$ cat config.mk
export PLATFORM = ihp-sg13g2
export DESIGN_NAME = vector_register_file_mp
export DESIGN_NICKNAME = d
export VERILOG_FILES = /design/src/rtl/vrf_pkg.sv /design/src/rtl/vrf_clear_seq.sv /design/src/rtl/vector_register_file_mp.sv
export SDC_FILE = /design/constraint.sdc
export NUM_CORES = 1
export LEC_CHECK = 0
export BUFFER_PORTS_ARGS = -buffer_cell sg13g2_buf_4
export CORE_MARGIN = 30
export CORE_UTILIZATION = 25
export CTS_CLUSTER_DIAMETER = 80
export DETAILED_ROUTE_END_ITERATION = 12
export HOLD_SLACK_MARGIN = 0.03
export PLACE_DENSITY = 0.4
export SYNTH_ARGS = -nofsm -noshare
export SYNTH_HDL_FRONTEND = slang
export SYNTH_SLANG_ARGS = --single-unit
$ cat constraint.sdc
create_clock -name clk -period 1.3 [get_ports clk]
set_input_delay 0.26 -clock clk [delete_from_list [all_inputs] [get_ports clk]]
set_output_delay 0.26 -clock clk [all_outputs]
set_load 0.005 [all_outputs]
$ cat src/rtl/vrf_pkg.sv
// rtl/vrf_pkg.sv - shared types and lane merge helper for the vector register file
package vrf_pkg;

    typedef enum logic {
        IDLE  = 1'b0,
        CLEAR = 1'b1
    } vrf_state_e;

    // Widest vector the merge helper handles; callers zero-extend and truncate
    localparam int VRF_MAX_W = 1024;

    // Take new bits where the expanded lane mask is set, old bits elsewhere
    function automatic logic [VRF_MAX_W-1:0] lane_merge(
        input logic [VRF_MAX_W-1:0] old_v,
        input logic [VRF_MAX_W-1:0] new_v,
        input logic [VRF_MAX_W-1:0] lane_bits
    );
        return (old_v & ~lane_bits) | (new_v & lane_bits);
    endfunction

endpackage

$ cat src/rtl/vrf_clear_seq.sv
// rtl/vrf_clear_seq.sv - clear sweep sequencer: walks every register index once
module vrf_clear_seq
    import vrf_pkg::*;
#(
    parameter int NUM_VREGS = 8,
    parameter int AW        = 3
) (
    input  logic          clk,
    input  logic          rst_n,
    input  logic          clr_req,
    output logic          busy,
    output logic          clr_en,
    output logic [AW-1:0] clr_idx
);

    vrf_state_e    state_q, state_d;
    logic [AW-1:0] idx_q, idx_d;

    // State and sweep index registers
    always_ff @(posedge clk or negedge rst_n) begin
        if (!rst_n) begin
            state_q <= IDLE;
            idx_q   <= '0;
        end else begin
            state_q <= state_d;
            idx_q   <= idx_d;
        end
    end

    // Next state: a request in IDLE starts the sweep, the last index ends it
    always_comb begin
        state_d = state_q;
        idx_d   = idx_q;
        busy    = (state_q == CLEAR);
        clr_en  = (state_q == CLEAR);
        clr_idx = idx_q;
        case (state_q)
            IDLE: begin
                if (clr_req) begin
                    state_d = CLEAR;
                    idx_d   = '0;
                end
            end
            CLEAR: begin
                if (idx_q == AW'(NUM_VREGS - 1)) begin
                    state_d = IDLE;
                    idx_d   = '0;
                end else begin
                    idx_d = idx_q + AW'(1);
                end
            end
            default: begin
                state_d = IDLE;
                idx_d   = '0;
            end
        endcase
    end

endmodule

$ cat src/rtl/vector_register_file_mp.sv
// rtl/vector_register_file_mp.sv - multi-port vector register file with bypass, scoreboard and clear
module vector_register_file_mp
    import vrf_pkg::*;
#(
    parameter  int NUM_VREGS = 8,
    parameter  int LANES     = 4,
    parameter  int ELEM_W    = 16,
    parameter  int BYPASS    = 1,
    localparam int VW        = LANES * ELEM_W,
    localparam int AW        = (NUM_VREGS > 2) ? $clog2(NUM_VREGS) : 1
) (
    input  logic             clk,
    input  logic             rst_n,
    input  logic             we,
    input  logic [AW-1:0]    wa,
    input  logic [VW-1:0]    wd,
    input  logic [LANES-1:0] wmask,
    input  logic [AW-1:0]    ra0,
    input  logic [AW-1:0]    ra1,
    output logic [VW-1:0]    rd0,
    output logic [VW-1:0]    rd1,
    output logic             pend0,
    output logic             pend1,
    input  logic             rsv,
    input  logic [AW-1:0]    rsv_a,
    input  logic             clr_req,
    output logic             busy,
    output logic             wr_drop
);

    logic [VW-1:0]        regs_q [NUM_VREGS];
    logic [VW-1:0]        regs_d [NUM_VREGS];
    logic [NUM_VREGS-1:0] pend_q, pend_d;
    logic                 wr_drop_q, wr_drop_d;
    logic                 sweep_busy, clr_en;
    logic [AW-1:0]        clr_idx;
    logic [VW-1:0]        wbits;
    logic                 wr_ok, rsv_ok;

    // Addresses past the last register are ignored on writes and read as zero
    function automatic logic in_range(input logic [AW-1:0] a);
        return 32'(a) < NUM_VREGS;
    endfunction

    // Merge the write data into a vector under the current lane mask
    function automatic logic [VW-1:0] merge_wd(input logic [VW-1:0] old_v);
        logic [VRF_MAX_W-1:0] m;
        m = lane_merge(VRF_MAX_W'(old_v), VRF_MAX_W'(wd), VRF_MAX_W'(wbits));
        return m[VW-1:0];
    endfunction

    vrf_clear_seq #(
        .NUM_VREGS (NUM_VREGS),
        .AW        (AW)
    ) u_clear_seq (
        .clk     (clk),
        .rst_n   (rst_n),
        .clr_req (clr_req),
        .busy    (sweep_busy),
        .clr_en  (clr_en),
        .clr_idx (clr_idx)
    );

    assign busy    = sweep_busy;
    assign wr_drop = wr_drop_q;
    assign wr_ok   = we  & ~sweep_busy & in_range(wa);
    assign rsv_ok  = rsv & ~sweep_busy & in_range(rsv_a);

    // Expand the per-lane write mask into a per-bit mask
    always_comb begin
        wbits = '0;
        for (int l = 0; l < LANES; l++) begin
            wbits[l*ELEM_W +: ELEM_W] = {ELEM_W{wmask[l]}};
        end
    end

    // Read ports: registered contents, with the in-flight write forwarded when enabled
    always_comb begin
        rd0   = '0;
        rd1   = '0;
        pend0 = 1'b0;
        pend1 = 1'b0;
        if (in_range(ra0)) begin
            rd0   = regs_q[ra0];
            pend0 = pend_q[ra0];
        end
        if (in_range(ra1)) begin
            rd1   = regs_q[ra1];
            pend1 = pend_q[ra1];
        end
        if (BYPASS != 0 && wr_ok && wa == ra0) rd0 = merge_wd(rd0);
        if (BYPASS != 0 && wr_ok && wa == ra1) rd1 = merge_wd(rd1);
    end

    // Next storage/scoreboard state: write clears pending, reserve wins, sweep zeroes
    always_comb begin
        regs_d = regs_q;
        pend_d = pend_q;
        for (int i = 0; i < NUM_VREGS; i++) begin
            if (wr_ok && wa == AW'(i)) begin
                regs_d[i] = merge_wd(regs_q[i]);
                pend_d[i] = 1'b0;
            end
            if (rsv_ok && rsv_a == AW'(i)) pend_d[i] = 1'b1;
            if (clr_en && clr_idx == AW'(i)) begin
                regs_d[i] = '0;
                pend_d[i] = 1'b0;
            end
        end
        wr_drop_d = sweep_busy & (we | rsv);
    end

    // Storage, scoreboard and drop-pulse registers
    always_ff @(posedge clk or negedge rst_n) begin
        if (!rst_n) begin
            for (int i = 0; i < NUM_VREGS; i++) regs_q[i] <= '0;
            pend_q    <= '0;
            wr_drop_q <= 1'b0;
        end else begin
            for (int i = 0; i < NUM_VREGS; i++) regs_q[i] <= regs_d[i];
            pend_q    <= pend_d;
            wr_drop_q <= wr_drop_d;
        end
    end

endmodule

$ cat ihp-sg13g2_excerpts/config.mk
# Excerpt of ihp-sg13g2/config.mk
# The design's config.mk overrides what is set with ?=.
export DONT_USE_CELLS += \
sg13g2_lgcp_1 \
sg13g2_sighold \
sg13g2_slgcp_1 \
sg13g2_dfrbp_2
export IO_PLACER_V ?= Metal2
export IO_PLACER_H ?= Metal3
export MIN_ROUTING_LAYER    ?= Metal2
export MAX_ROUTING_LAYER    ?= Metal5
$ cat ihp-sg13g2_excerpts/tech.lef
# Excerpt of ihp-sg13g2/lef/sg13g2_tech.lef
LAYER Metal1
  TYPE ROUTING ;
  DIRECTION HORIZONTAL ;
  PITCH 0.42 ;
  WIDTH 0.16 ;
END Metal1
LAYER Metal2
  TYPE ROUTING ;
  DIRECTION VERTICAL ;
  PITCH 0.48 ;
  WIDTH 0.20 ;
END Metal2
LAYER Metal3
  TYPE ROUTING ;
  DIRECTION HORIZONTAL ;
  PITCH 0.42 ;
  WIDTH 0.20 ;
END Metal3
LAYER Metal4
  TYPE ROUTING ;
  DIRECTION VERTICAL ;
  PITCH 0.48 ;
  WIDTH 0.20 ;
END Metal4
LAYER Metal5
  TYPE ROUTING ;
  DIRECTION HORIZONTAL ;
  PITCH 0.42 ;
  WIDTH 0.20 ;
END Metal5
# Excerpt of ihp-sg13g2/lef/sg13g2_stdcell.lef
SITE CoreSite
  CLASS CORE ;
  SIZE 0.48 BY 3.78 ;
END CoreSite
$ cat ihp-sg13g2_excerpts/setRC.tcl
# Excerpt of ihp-sg13g2/setRC.tcl
# kohm/um and pF/um, for estimates until the routed wires are extracted.
set_layer_rc -layer Metal2 -resistance 2.53519E-03 -capacitance 1.69121E-04
set_layer_rc -layer Metal3 -resistance 1.54329E-03 -capacitance 1.82832E-04
set_layer_rc -layer Metal4 -resistance 6.31424E-04 -capacitance 1.66454E-04
set_layer_rc -layer Metal5 -resistance 6.84051E-04 -capacitance 8.57431E-05
set_wire_rc -signal -resistance 2.07259E-03 -capacitance 1.73072E-04
set_wire_rc -clock -resistance 2.48603E-03 -capacitance 1.44812E-04
$ cat ihp-sg13g2_excerpts/cells.lib
/* An excerpt, not the whole library; the values are those that the flow read. It holds, for a
   selection of cell families, the type with the most instances after synthesis. It also covers part
   of the worst setup path after synthesis. Delay tables are given for some arcs of that path. Other
   cells, attributes and tables are omitted. */
/* ihp-sg13g2/lib/sg13g2_stdcell_typ_1p20V_25C.lib */
library (sg13g2_stdcell_typ_1p20V_25C) {
  delay_model : table_lookup;
  capacitive_load_unit (1,pf);
  leakage_power_unit : "1pW";
  time_unit : "1ns";
  voltage_unit : "1V";
  input_threshold_pct_fall : 50;
  input_threshold_pct_rise : 50;
  nom_temperature : 25;
  nom_voltage : 1.2;
  output_threshold_pct_fall : 50;
  output_threshold_pct_rise : 50;
  slew_lower_threshold_pct_fall : 20;
  slew_lower_threshold_pct_rise : 20;
  slew_upper_threshold_pct_fall : 80;
  slew_upper_threshold_pct_rise : 80;
  operating_conditions (sg13g2_stdcell_typ_1p20V_25C) {
    process : 1;
    temperature : 25;
    voltage : 1.2;
  }
  lu_table_template (TIMING_DELAY_7x7ds1) {
    variable_1 : input_net_transition;
    variable_2 : total_output_net_capacitance;
  }
  cell (sg13g2_buf_2) {
    area : 9.072;
    pin (X) {
      direction : "output";
      function : "A";
      timing () {
        related_pin : "A";
        timing_sense : positive_unate;
        timing_type : combinational;
        cell_rise (TIMING_DELAY_7x7ds1) {
          index_1 ("0.0186, 0.0966, 0.174, 0.3294, 0.6408, 1.263, 2.5074");
          index_2 ("0.001, 0.0468, 0.078, 0.1296, 0.216, 0.36, 0.6");
          values ( \
            "0.0560683, 0.126202, 0.169967, 0.241918, 0.362315, 0.562233, 0.895548", \
            "0.0935084, 0.164723, 0.20844, 0.280341, 0.400506, 0.601202, 0.934418", \
            "0.117733, 0.190429, 0.234213, 0.306203, 0.42641, 0.626761, 0.960431", \
            "0.152792, 0.229717, 0.272788, 0.344359, 0.46425, 0.664215, 0.997503", \
            "0.200937, 0.287749, 0.330368, 0.401223, 0.520785, 0.719891, 1.05289", \
            "0.26609, 0.368462, 0.411913, 0.48229, 0.601108, 0.800279, 1.13212", \
            "0.354724, 0.48041, 0.528316, 0.600564, 0.719995, 0.917843, 1.24889" \
          );
        }
      }
    }
    pin (A) {
      direction : "input";
      capacitance : 0.00261926;
    }
  }
  cell (sg13g2_buf_8) {
    area : 23.5872;
    pin (X) {
      direction : "output";
      function : "A";
      timing () {
        related_pin : "A";
        timing_sense : positive_unate;
        timing_type : combinational;
        cell_rise (TIMING_DELAY_7x7ds1) {
          index_1 ("0.0186, 0.0966, 0.174, 0.3294, 0.6408, 1.263, 2.5074");
          index_2 ("0.001, 0.1872, 0.312, 0.5184, 0.864, 1.44, 2.4");
          values ( \
            "0.0558704, 0.128711, 0.172578, 0.244419, 0.365035, 0.565099, 0.898737", \
            "0.0936785, 0.167695, 0.211413, 0.283443, 0.403843, 0.604508, 0.938082", \
            "0.118276, 0.194256, 0.23788, 0.309986, 0.430223, 0.630608, 0.964049", \
            "0.153844, 0.234287, 0.277558, 0.348997, 0.468887, 0.668695, 1.00243", \
            "0.202884, 0.292883, 0.335451, 0.406911, 0.526009, 0.725633, 1.05896", \
            "0.269509, 0.377137, 0.419155, 0.489546, 0.608051, 0.806617, 1.13888", \
            "0.359444, 0.487487, 0.536873, 0.606497, 0.725066, 0.923544, 1.25452" \
          );
        }
      }
    }
    pin (A) {
      direction : "input";
      capacitance : 0.00856578;
    }
  }
  cell (sg13g2_dfrbpq_1) {
    area : 48.9888;
    cell_leakage_power : 510.516;
    pin (Q) {
      direction : "output";
      function : "IQ";
    }
    pin (CLK) {
      direction : "input";
      capacitance : 0.00276968;
    }
    pin (D) {
      direction : "input";
      capacitance : 0.00141962;
    }
    pin (RESET_B) {
      direction : "input";
      capacitance : 0.00508666;
    }
    ff (IQ,IQN) {
      clear : "RESET_B'";
      clocked_on : "CLK";
      next_state : "D";
    }
  }
  cell (sg13g2_mux2_1) {
    area : 18.144;
    pin (X) {
      direction : "output";
      function : "(!S*A0)+(S*A1)";
      timing () {
        related_pin : "A1";
        timing_sense : positive_unate;
        timing_type : combinational;
        cell_fall (TIMING_DELAY_7x7ds1) {
          index_1 ("0.0186, 0.0966, 0.174, 0.3294, 0.6408, 1.263, 2.5074");
          index_2 ("0.001, 0.0234, 0.039, 0.0648, 0.108, 0.18, 0.3");
          values ( \
            "0.0969935, 0.171768, 0.209285, 0.267736, 0.364094, 0.52397, 0.790293", \
            "0.128675, 0.204437, 0.242149, 0.300674, 0.397011, 0.557194, 0.823168", \
            "0.152699, 0.230586, 0.268573, 0.327502, 0.423945, 0.58401, 0.850178", \
            "0.188545, 0.271794, 0.310339, 0.370033, 0.467021, 0.627078, 0.893433", \
            "0.239042, 0.332715, 0.372456, 0.432614, 0.529993, 0.690466, 0.957403", \
            "0.306832, 0.41617, 0.459313, 0.521213, 0.618894, 0.779639, 1.04617", \
            "0.400154, 0.532625, 0.581955, 0.649399, 0.748703, 0.910653, 1.17651" \
          );
        }
      }
    }
    pin (A0) {
      direction : "input";
      capacitance : 0.00278055;
    }
    pin (A1) {
      direction : "input";
      capacitance : 0.00288461;
    }
    pin (S) {
      direction : "input";
      capacitance : 0.00505031;
    }
  }
  cell (sg13g2_nand2_1) {
    area : 7.2576;
    cell_leakage_power : 81.2456;
    pin (Y) {
      direction : "output";
      function : "!(A*B)";
    }
    pin (A) {
      direction : "input";
      capacitance : 0.00288593;
    }
    pin (B) {
      direction : "input";
      capacitance : 0.00297812;
    }
  }
  cell (sg13g2_o21ai_1) {
    area : 9.072;
    cell_leakage_power : 126.64;
    pin (Y) {
      direction : "output";
      function : "!((A1+A2)*B1)";
    }
    pin (A1) {
      direction : "input";
      capacitance : 0.00337155;
    }
    pin (A2) {
      direction : "input";
      capacitance : 0.0033406;
    }
    pin (B1) {
      direction : "input";
      capacitance : 0.00320963;
    }
  }
}
# --- Use of the excerpt's cells after synthesis ---
synth_cells_by_type:
  columns: ["cell_type", "n", "area_um2"]
  rows:
  - ["nand2_1", 753, 5465.0]
  - ["dfrbpq_1", 525, 25719.1]
  - ["o21ai_1", 279, 2531.1]
  - ["mux2_1", 263, 4771.9]
  - ["buf_2", 128, 1161.2]
  - ["buf_8", 41, 967.1]
  - ["other types (24)", 1031, 17507.1]
  - ["total", 3020, 58122.5]

# --- Slew, load and delay along the worst setup path after synthesis ---
# No wires, ideal clock.
synth_path_start:
  path_type: "input-to-output"
  input_arrival_ns: 0.2600
synth_arcs:
  columns: ["cell_type", "arc", "edge_in_out", "input_slew_ns", "load_pF", "cell_delay_ns", "t_out_ns"]
  rows:
  - ["buf_8", "A->X", "rise->rise", 0.0000, 0.0230, 0.0554, 0.3154]
  - ["buf_4", "A->X", "rise->rise", 0.0241, 0.0249, 0.0933, 0.4088]
  - ["buf_2", "A->X", "rise->rise", 0.0420, 0.0983, 0.2098, 0.6186]
  - ["mux4_1", "S0->X", "rise->fall", 0.2082, 0.0028, 0.2745, 0.8931]
  - ["mux2_1", "A1->X", "fall->fall", 0.0407, 0.0028, 0.1122, 1.0052]
  - ["mux2_1", "A1->X", "fall->fall", 0.0352, 0.0050, 0.1172, 1.1224]
synth_capture:
  arrival_ns: 1.1224
  required_ns: 1.0400
  path_slack_ns: -0.0824

==> impl_metrics.csv <==
group,metric,value,unit
global_routing,track_usage,7.60,%
logic_synthesis,synth_flop_cell,"dfrbpq_1",
logic_synthesis,yosysSeqAreaShare,44.2,%
layout,drive_gt1_share,24.4,%
floorplanning,core,231000,µm²
global_routing,busiest_layer,"Metal2",
timing,max_slew_margin,87.7,%
critical_path,slowest_delay,0.17,ns
layout,nets,3824,
job,cap_viol_max_count,0,
floorplanning,initial_core_util,25.1,%
floorplanning,taps,0,
route,via_per_inst,6.77,
logic_synthesis,synth_top_area_cell,"dfrbpq_1",
timing,drv_slew,0,
status,failed_checks,"fanout limit, setup timing",
timing,finalHoldViolations,0,
route,route.metal3.wl,89.2,mm
logic_synthesis,syn_area_per_cell,19.2,µm²
layout,area_growth,29.2,%
global_routing,grt_pass1_wl,248,mm
critical_path,worstSetupEndpointType,"primary output",
global_routing,grt_antenna_before_repair,0,
floorplanning,num_rows,127,
layout,mostFrequentLayoutCells,"nand2_1 (748), dfrbpq_1 (524), buf_4 (319)",
route,drc,0,
timing,worst_slack,-0.454,ns
placement,portBuffers,216,
clock_network,cts_buffers,97,
timing,period_needed,1.75,ns
route,drt_iter0_markers,1137,
route,final_antenna_net_count,0,
route,wl_per_cell,46.6,µm
global_routing,grt_max_degree,17,
route,wl,176,mm
min_path,min_path_type,"primary input to flip-flop",
critical_path,crit_top_cell,"buf_4",
timing,setup_viol,266,
timing,post-route-period-util,135,%
clock_network,clkLatencyLatePin,0.36,ns
timing,drv_fanout,1,
logic_synthesis,netlist_instances,3020,
clock_network,numClockSinks,525,
floorplanning,die_w,542,µm
clock_network,clock_path_buffers,3,
timing,clock_skew,0.0131,ns
power_and_ir_drop,power.density,789,nW/µm²
critical_path,cp.arrival,1.49,ns
global_routing,grt_pass1_vias,27700,
placement,place.gp.congestion,0.501,
logic_synthesis,syn_nets,3105,
layout,utilization,32.5,%
timing,worst_pin_slew,0.308,ns
critical_path,critical_path.top_delay_family,"buffers and inverters",
logic_synthesis,synth_area,58100,µm²
timing,rsz0062_at_grt,"yes",
critical_path,cp_max_fo,5,
logic_synthesis,synth_top_area_share,44.2,%
clock_network,cts_tree,"built",
global_routing,gr-total-overflow,0,
global_routing,metal4_usage,0.00419,%
logic_synthesis,synth_seq_cells,525,
critical_path,cp_num_buf_inv,4,
clock_network,cts-root-buf,"buf_16",
layout,layout_commonest_cell,"nand2_1",
power_and_ir_drop,leakagePower,10400,nW
timing,clock.fmax,570,MHz
timing,finalSetupTns,-54.84,ns
floorplanning,die_area,294000,µm²
route,wl_metal2,84.9,mm
status,status,"finished, violations left",
floorplanning,die_y,542,µm
critical_path,rrSetupSlack,-0.08,ns
route,vias,25600,
clock_network,clkTransAtPathRegs,0.02,ns
global_routing,metal3_usage,14.1,%
critical_path,critPathKind,"flip-flop to primary output",
global_routing,global_route.usage.metal2,16.5,%
critical_path,worstPathRequired,1.04,ns
floorplanning,io_pins,217,
logic_synthesis,ys_types,30,
route,metal4WireLength,1.81,mm
layout,antenna_cells,0,
clock_network,cts_max_level,4,
critical_path,slowest_stage,"dfrbpq_1",
logic_synthesis,synthTopCellsByArea,"dfrbpq_1 (44%), mux4_1 (17%), nand2_1 (9.4%)",
layout,fillers,14800,
power_and_ir_drop,peakVddDrop,54100,µV
route,firstDrtPassIters,4,
critical_path,crit_path_start_kind,"flip-flop",
critical_path,crit_chain,"nand2b_2 -> nor4_2 -> buf_8 -> nand2_1 -> buf_4 -> buf_4 -> mux2_1 -> buf_4",
logic_synthesis,yosys_warnings,1,
placement,dp_hpwl,138,mm
tightest hold or removal path, cell delays in order:
cell and delay, ns:
buf_4 0.07, nand2b_1 0.05, o21ai_1 0.05
worst paths after layout:
path	start	end	cells after the start
min in group asynchronous	rst_n	regs_q[478]	2
setup / recovery	u_clear_seq.busy	rd0[51]	8
hold / removal	rsv_a[0]	pend_q[5]	3
hold reg to reg	regs_q[460]	regs_q[460]	2
max in group asynchronous	rst_n	regs_q[142]	5
setup reg to reg	u_clear_seq.busy	regs_q[157]	9
layer usage:
layer	up-vias	part of all wire [%]
Metal5	-	0.0023
Metal4	2	1.0
Metal3	239	51
Metal2	12500	48
Metal1	12900	-
logic make-up after synthesis:
group                     share of synthesized area, %
DFF                                               44.2
buffers and inverters                             8.33
xor gates and xnor gates                         0.175
and+or+nand+nor                                   13.8
AOI/OAI and AO/OA                                 8.23
muxes                                             25.3
registers in the layout (all words and copies together) (netlist names):
register	cells
regs_q	512
u_clear_seq.busy	1
wr_drop	1
pend_q	8
u_clear_seq.clr_idx	3
final cells by class:
cell class,count,area (µm²),area share [%]
Timing Repair Buffer,999,16300,21.8
Clock buffer,113,4930,6.56
Inverter,55,299,0.399
Sequential cell,525,25700,34.2
Multi-Input combinational cell,2061,27700,36.8
Clock inverter,24,160,0.213
power by group:
group	switching, mW	internal, mW
registers	1.62	26.2
clock network	5.99	12.2
logic	5.95	7.29
cells in the mapped netlist (all sizes together), types with 6 or more instances:
master	number
and2	7
mux4	260
inv	55
nand2b	26
nand4	15
and4	8
nor2	8
mux2	263
buf	379
xor2	6
o21ai	279
nor4	16
nor2b	7
dfrbpq	525
nand2	764
a21oi	242
nand3	152
through the flow:
| step | total power [mW] | hold slack, ns | instances | instance area, µm² | worst slack, ns |
|---|---|---|---|---|---|
| after floorplan | 34.0 | 0.276 | 3020 | 58300 | -0.0142 |
| after global routing | 61.4 | 0.0330 | 3777 | 75100 | -0.636 |
| after global placement | 41.1 | 0.289 | 3590 | 68600 | -0.544 |
| final | 59.2 | 0.117 | 3777 | 75100 | -0.454 |
| after CTS | 59.5 | 0.0301 | 3770 | 74800 | -0.584 |
| after detailed placement | 41.1 | 0.291 | 3593 | 68600 | -0.533 |
repair_timing:
action,4_1_cts,5_1_grt
endpoints found under the hold margin,130,0
pin swaps,3,2
gates cloned,0,0
endpoints found under the setup margin,386,478
setup buffers,8,9
gates resized for setup,56,39
hold buffers,33,0
Power figures use the tool's default switching activity.
